===== config.mk =====
export PLATFORM = ihp-sg13g2
export DESIGN_NAME = aes_key_sched_ctrl
export DESIGN_NICKNAME = d
export VERILOG_FILES = /design/src/rtl/aes_key_sched_ctrl.sv
export SDC_FILE = /design/constraint.sdc
export NUM_CORES = 2
export LEC_CHECK = 0
export BUFFER_PORTS_ARGS = -buffer_cell sg13g2_buf_1
export CORE_MARGIN = 22
export CORE_UTILIZATION = 45
export DETAILED_ROUTE_END_ITERATION = 10
export PLACE_DENSITY = 0.72
export SLEW_MARGIN = 30
export SYNTH_ARGS = -nofsm -noshare
export SYNTH_HDL_FRONTEND = slang
export SYNTH_SLANG_ARGS = --single-unit

===== constraint.sdc =====
create_clock -name clk -period 1.01 [get_ports clk]
set_input_delay 0.202 -clock clk [delete_from_list [all_inputs] [get_ports clk]]
set_output_delay 0.202 -clock clk [all_outputs]
set_load 0.02 [all_outputs]

===== src/rtl/aes_key_sched_ctrl.sv =====
// aes_key_sched_ctrl
//   Sequences an external pipelined AES-128 key expander and keeps the
//   resulting round keys in a local bank. The bank is read by round index.
//   A new key is latched, launched to the expander with a single pulse, and
//   the bank is filled when the expander's last-stage valid arrives.
//
// Ports
//   clk, reset              clock, asynchronous active-low reset
//   key_in/key_valid        key load request; key_ready says it is accepted
//   keys_valid              bank holds a complete schedule
//   rk_req/rk_idx           round-key read request (index 0..NUMS_OF_ROUND)
//   rk_out/rk_ack/rk_err    registered read response, 1-cycle latency
//   exp_key/exp_valid_in    key and launch pulse to the expander
//   exp_key_expan           expander round keys, round 1 in the LSBs
//   exp_valid_out           expander per-stage valids (only the last is used)
//   sched_err               watchdog expired
//
// Optional feature: define KEY_SCHED_TIMEOUT_EN to enable a watchdog on the
// WAIT state. Without it WAIT waits indefinitely and sched_err is tied 0.
module aes_key_sched_ctrl #(
    parameter int KEY_LEN       = 128,
    parameter int NUMS_OF_ROUND = 10,
    parameter int TIMEOUT_CYC   = 32
) (
    input  logic                             clk,
    input  logic                             reset,
    input  logic [KEY_LEN-1:0]               key_in,
    input  logic                             key_valid,
    output logic                             key_ready,
    output logic                             keys_valid,
    input  logic                             rk_req,
    input  logic [3:0]                       rk_idx,
    output logic [KEY_LEN-1:0]               rk_out,
    output logic                             rk_ack,
    output logic                             rk_err,
    output logic [KEY_LEN-1:0]               exp_key,
    output logic                             exp_valid_in,
    input  logic [NUMS_OF_ROUND*KEY_LEN-1:0] exp_key_expan,
    input  logic [NUMS_OF_ROUND-1:0]         exp_valid_out,
    output logic                             sched_err
);

    typedef enum logic [1:0] {IDLE, LAUNCH, WAIT, READY} state_t;

    state_t state, state_nxt;
    logic   accept;
    logic   last_vld;
    logic   timeout;
    logic   idx_ok;

    logic [KEY_LEN-1:0] bank [0:NUMS_OF_ROUND];

    // Only the final pipeline stage matters; earlier stage valids are unused.
    logic unused_stage_vld;
    assign unused_stage_vld = ^exp_valid_out[NUMS_OF_ROUND-2:0];

    assign last_vld = exp_valid_out[NUMS_OF_ROUND-1];
    assign accept   = key_valid & key_ready;
    assign idx_ok   = (rk_idx <= 4'(NUMS_OF_ROUND));

`ifdef KEY_SCHED_TIMEOUT_EN
    localparam int CW = $clog2(TIMEOUT_CYC + 1);

    // wait_cnt = cycles elapsed since the launch cycle.
    logic [CW-1:0] wait_cnt;
    logic          sched_err_q;

    assign timeout   = (state == WAIT) && !last_vld && (wait_cnt == CW'(TIMEOUT_CYC - 1));
    assign sched_err = sched_err_q;

    always_ff @(posedge clk or negedge reset) begin
        if (!reset) begin
            wait_cnt    <= '0;
            sched_err_q <= 1'b0;
        end else begin
            if (state == LAUNCH)
                wait_cnt <= CW'(1);
            else if (state == WAIT)
                wait_cnt <= wait_cnt + CW'(1);
            // Sticky until the next key is accepted.
            if (accept)
                sched_err_q <= 1'b0;
            else if (timeout)
                sched_err_q <= 1'b1;
        end
    end
`else
    localparam int unused_timeout_cyc = TIMEOUT_CYC;
    assign timeout   = 1'b0;
    assign sched_err = 1'b0;
`endif

    always_ff @(posedge clk or negedge reset) begin
        if (!reset)
            state <= IDLE;
        else
            state <= state_nxt;
    end

    always_comb begin
        state_nxt    = state;
        key_ready    = 1'b0;
        keys_valid   = 1'b0;
        exp_valid_in = 1'b0;
        case (state)
            IDLE: begin
                key_ready = 1'b1;
                if (key_valid) state_nxt = LAUNCH;
            end
            LAUNCH: begin
                exp_valid_in = 1'b1;
                state_nxt    = WAIT;
            end
            WAIT: begin
                if (last_vld)     state_nxt = READY;
                else if (timeout) state_nxt = IDLE;
            end
            READY: begin
                key_ready  = 1'b1;
                keys_valid = 1'b1;
                if (key_valid) state_nxt = LAUNCH;
            end
            default: state_nxt = IDLE;
        endcase
    end

    // Key latch and bank fill. A last-stage valid outside WAIT is dropped.
    always_ff @(posedge clk or negedge reset) begin
        if (!reset) begin
            exp_key <= '0;
            for (int r = 0; r <= NUMS_OF_ROUND; r++) bank[r] <= '0;
        end else begin
            if (accept) begin
                exp_key <= key_in;
                bank[0] <= key_in;
            end
            if (state == WAIT && last_vld) begin
                for (int r = 1; r <= NUMS_OF_ROUND; r++)
                    bank[r] <= exp_key_expan[r*KEY_LEN-1 -: KEY_LEN];
            end
        end
    end

    // Read port. keys_valid is the current-cycle value, so a read issued in
    // the same cycle as a new-key accept still returns the old schedule.
    always_ff @(posedge clk or negedge reset) begin
        if (!reset) begin
            rk_out <= '0;
            rk_ack <= 1'b0;
            rk_err <= 1'b0;
        end else begin
            rk_ack <= rk_req;
            if (rk_req) begin
                if (keys_valid && idx_ok) begin
                    rk_out <= bank[rk_idx];
                    rk_err <= 1'b0;
                end else begin
                    rk_out <= '0;
                    rk_err <= 1'b1;
                end
            end else begin
                rk_err <= 1'b0;
            end
        end
    end

endmodule

After elaboration in Yosys (flattened, before gate mapping)
Cells that the tools add are included.
{"block": "word_totals", "register_bits": 1540, "out_inout_bits": 262, "input_bits": 1426, "wordCells": 41}
{"block": "op_classes", "reduce_logical": 5, "bitwise": 2, "n_eq_ne": 5, "magnitude_cmp": 2, "mux": 12}
{"cell": "128-bit binary-select mux with 4-bit select", "n": 1}
{"cell": "128-bit 2-to-1 mux", "n": 3}
{"cell": "2-bit case mux with 3 select lines", "n": 1}
{"cell": "5-bit greater-or-equal comparator, second input constant", "n": 1}
{"cell": "1-bit 2-to-1 mux", "n": 5}
{"cell": "4-bit inverter with 5-bit output", "n": 1}
{"cell": "2-bit == test, second input constant", "n": 2}
{"cell": "4-bit less-or-equal comparator, second input constant", "n": 1}
{"cell": "2-bit 2-to-1 mux", "n": 2}
{"cell": "2-bit by 1-bit == test with 1-bit output, second input constant", "n": 1}
{"cell": "1-bit logical AND", "n": 2}
{"cell": "2-bit logical NOT", "n": 1}
{"cell": "2-bit by 1-bit != test with 1-bit output, second input constant", "n": 1}
{"cell": "2-bit != test, second input constant", "n": 1}
{"cell": "2-bit AND reduction", "n": 1}
{"cell": "2-bit OR reduction", "n": 1}
{"cell": "1-bit AND", "n": 1}

Longest topological paths before layout
{"block": "logic_depth", "ltp_word": 5, "depth_mapped": 9, "mapped_depth_nobuf": 4}

Least setup slack after synthesis
OpenSTA, ideal clock, no wires.
{"block": "synth_timing", "kind": "reg-to-reg", "startpoint": "reg state[0]", "endpoint": "reg rk_out[78]", "period_less_slack_ns": 1.107, "stages_incl_launch_ff": 10, "setup_ns": 0.117, "path_slack_ns": -0.097, "arrival_ns": 0.990, "path_cell_list": "dfrbpq_1 -> buf_8 -> and2_1 -> buf_8 -> nand4_1 -> buf_4 -> buf_16 -> buf_8 -> o21ai_1 -> a21o_1"}
{"block": "synth_via", "elab_chain_cells": 4}
{"item": "from (decl)", "line_no": "45", "source": "state_t state, state_nxt;"}
{"item": "from (signal assigned)", "line_no": "97", "source": "state <= state_nxt;"}
{"item": "2-bit == test", "line_no": "105", "source": "case (state)"}
{"item": "1-bit 2-to-1 mux", "line_no": "105"}
{"item": "net keys_valid", "line_no": "30", "source": "output logic keys_valid,"}
{"item": "1-bit logical AND", "line_no": "154", "source": "if (keys_valid && idx_ok) begin"}
{"item": "128-bit 2-to-1 mux", "line_no": "154"}
{"item": "to (signal assigned)", "line_no": "155", "source": "rk_out <= bank[rk_idx];"}
{"item": "to (decl)", "line_no": "33", "source": "output logic [KEY_LEN-1:0] rk_out,"}
The timed path passes the listed nets, and every way through them passes these cells.
A chain may end at the register's enable or synchronous reset.

Worst setup path after layout
{"block": "layout_timing", "startpoint": "in rk_idx[0]", "endpoint": "reg rk_out[61]"}
{"block": "layout_via", "elab_chain_cells": 5, "word_cells_on_any_way": 7, "classes_between": "order compare: 1; mux: 4; bitwise: 1; reduce/logical: 1"}
{"item": "from (decl)", "line_no": "32", "source": "input logic [3:0] rk_idx,"}
{"item": "4-bit inverter with 5-bit output (not written as such)", "line_no": "155"}
{"item": "128-bit binary-select mux with 4-bit select", "line_no": "155"}
{"item": "128-bit 2-to-1 mux (not written as such) (2 in a row)", "line_no": "155"}
{"item": "128-bit 2-to-1 mux (*)", "line_no": "154"}
Every way passes the cells marked *; elsewhere a longest branch is shown, timed or not. The select of a mux whose other input is x is not followed.

==> results.toml <==
[outcome]
status = "complete, but fails checks"
violations = "max-fanout violations, negative setup slack"

[global_routing]
antenna_found_initial = 20
grt_start_max_net_pins = 17
track_usage_pct = 19.0
grt_pass1_wl_um = 694000
grt_pass1_vias = 68400
grt-ovfl-total = 0

[power_and_ir_drop]
p_sw_share_pct = 25.1
leakage_nw = 8270
p_per_area_nw_per_um2 = 1400
p_int_mw = 202
clkPwrFrac_pct = 20.6
ir_worst_vdd_mv = 54.4
power_switching_mw = 67.5
seq_power_share_pct = 52.2
pwr-share-comb_pct = 27.2

[sta]
max_freq_mhz = 688
drv_fanout = 1
max-slew-margin-rel_pct = 81.8
finalHoldViolCount = 0
min_period_ns = 1.45
fin_setup_tns_ns = -398.94
finClkSkew_ns = 0.0145
rsz0062_at_grt = "true"
post-route-period-util_pct = 144
finalSetupViolCount = 1729
tightest_slew_ns = 0.456
layout_setup_ws_ns = -0.444
drv_slew = 0

[floorplan]
initial_core_util_pct = 45.1
io_pins = 1688
rows = 141
n_tap_cell = 0
die_w_um = 578
core_area_um2 = 285000
dieArea_um2 = 334000
die_y_um = 578

[synth]
synth_mux_area_share_pct = 21.7
syn_nets = 6885
synth-compound-area-share_pct = 9.42
synth.avg_cell_area_um2 = 23.5
synth_xor_area_share_pct = 0.0113
synth-seq-cells = 1540
synthSimpleGateAreaFrac_pct = 4.62
synthCells = 5459
syn_area_um2 = 128000
yosys.cell_types.count = 23
synth_comb_area_leader = "multiplexers"
ys_seq_area_share_pct = 58.7
ys_warn_count = 1

[layout]
regArea_um2 = 75500
final_common_cell = "buf_1"
final_cell_mix = "2,115 x buf_1, 1,534 x dfrbpq_1, 1,532 x mux2_1, 1,410 x dlygate4sd3_1, 642 x o21ai_1"
drive_above_1_share_pct = 11.9
areaGrowthSynthToFinish_pct = 49.3
multiInputGateArea_um2 = 45900
fillerInstances = 10500
nNetsFinal = 11000

[worst_hold_path]
worst_hold_startpoint = "rk_idx[3]"
hold_end = "rk_err$_DFF_PN0_"
hold_depth = 5
hold_path_class = "in -> reg"

[drt]
drc = 0
vias_per_cell = 7.63
vias = 72900
wire_per_inst_um = 55.6
drt_iter0_drc = 8499
route.antenna.remaining_nets = 0
first_pass_iters = 7
routed_wl_um = 531000

[clock_tree]
clkSlewWorstSetupHoldPaths_ns = 0.03
numCtsBuffers = 242
clock_latency_ns = 0.45
htreeDepth = 5
cts_tree = "built"
clk_path_buf_depth = 4
cts-root-buf = "buf_16"
cts.sinks = 1540

[critical_path]
r2r_end = "bank[470]$_DFFE_PN0P_"
critPathKind = "in -> reg"
r2r_start = "state[1]$_DFFE_PN0P_"
critPathMaxFanout = 8
worstPathRequired_ns = 1.33
regToRegSetupSlack_ns = -0.40
startpoint_type = "primary input"
slowest_delay_ns = 0.29
crit_chain = "buf_1, buf_8, buf_8, buf_2, buf_2, buf_1, o21ai_1, a221oi_1, a21o_1"
ff2ff_path_depth = 12
cp.arrival_ns = 1.78
critPathCaptureType = "flop"
slowest_stage = "a221oi_1"

[placed_design]
numPortBuffers = 1677
dp_hpwl_um = 337000
dpl_worst_slack_ns = -0.958
place.gp.congestion = 0.706

[job]
maxCapViolCount = 0
-- cell usage after synthesis, drive strengths merged --
library cell | number | area, µm²
a21o | 128 | 1630
a21oi | 2 | 18.1
a221oi | 128 | 1860
a22oi | 256 | 2780
and2 | 3 | 27.2
buf | 568 | 7090
dfrbpq | 1540 | 75400
inv | 2 | 10.9
mux2 | 1536 | 27900
nand2 | 3 | 21.8
nand2b | 640 | 5810
nand3 | 1 | 9.07
nand3b | 1 | 12.7
nand4 | 1 | 10.9
nor2 | 3 | 21.8
nor2b | 3 | 27.2
o21ai | 642 | 5820
tielo | 1 | 7.26
xnor2 | 1 | 14.5
-- layer usage --
layer | wire length (µm) | vias up | part of all wire (%) | track usage [%]
Metal2 | 237000 | 35900 | 45 | 45.6
Metal5 | 4330 | - | 0.82 | 0.287
Metal1 | - | 29100 | - | -
Metal3 | 206000 | 7450 | 39 | 26.8
Metal4 | 83700 | 390 | 16 | 5.76
-- power by group through the flow --
stage,Clock (mW),Combinational (mW),Sequential [mW]
final,55.5,73.2,140
after global routing,56.8,75.8,142
after CTS,53.4,66.3,137
after detailed placement,0,54.9,138
after global placement,0,53.8,137
after floorplan,0,40.5,132
-- per-stage QoR --
stage               instances  power, mW  utilization, %  instance area, µm²  hold slack, ns
floorplan                5459        172               -              129000           0.234
global placement         7758        191            52.6              150000           0.307
detailed placement       7785        193            52.7              150000           0.307
CTS                      9522        257            67.0              191000         0.00872
global route             9553        274            67.4              192000          0.0311
finish                   9554        269            67.4              192000           0.188
-- worst max-delay path by stage --
stage | end | start
after global routing | rk_out[16]$_DFFE_PN0P_ | state[0]$_DFFE_PN0P_
final | rk_out[61]$_DFFE_PN0P_ | rk_idx[0]
after CTS | key_ready | state[1]$_DFFE_PN0P_
after detailed placement | rk_out[114]$_DFFE_PN0P_ | rk_idx[0]
after floorplan | rk_out[108]$_DFFE_PN0P_ | state[1]$_DFFE_PN0P_
after global placement | rk_out[81]$_DFFE_PN0P_ | rk_idx[0]
-- worst max-delay path, delay by kind of cell --
kind | cells | cell delay (ns)
buf+inv | 6 | 0.97
compound gates | 3 | 0.60
-- registers in the layout (all words and copies together) (netlist names) --
| register | flops |
|---|---|
| rk_out | 128 |
| state | 2 |
| rk_err | 1 |
| rk_ack | 1 |
| bank | 1408 |
-- logic make-up after synthesis --
kind of cell           count (synthesis)
buffers and inverters                570
multiplexers                        1536
flip-flops                          1540
XOR/XNOR                               1
AO/OA/AOI/OAI                       1156
other                                  1
AND/OR/NAND/NOR                      655
-- timing repair --
action | CTS | global route
endpoints found under the setup margin | 1794 | 1794
endpoints found under the hold margin | 1410 | 0
gates resized for setup | 483 | 102
setup buffers | 89 | 23
hold buffers | 1410 | 0
cloned | 0 | 0
pin swaps | 19 | 29
-- cell type report --
type | count | area share [%]
antenna | 13 | 0.0369
clock buffer | 244 | 5.76
clock inverter | 1 | 0.00284
inverter | 2 | 0.00567
multi-input combinational | 3348 | 23.9
sequential | 1540 | 39.3
tie | 1 | 0.00378
timing repair buffer | 4405 | 30.9
No activity file was read; power rests on OpenSTA's default activity.
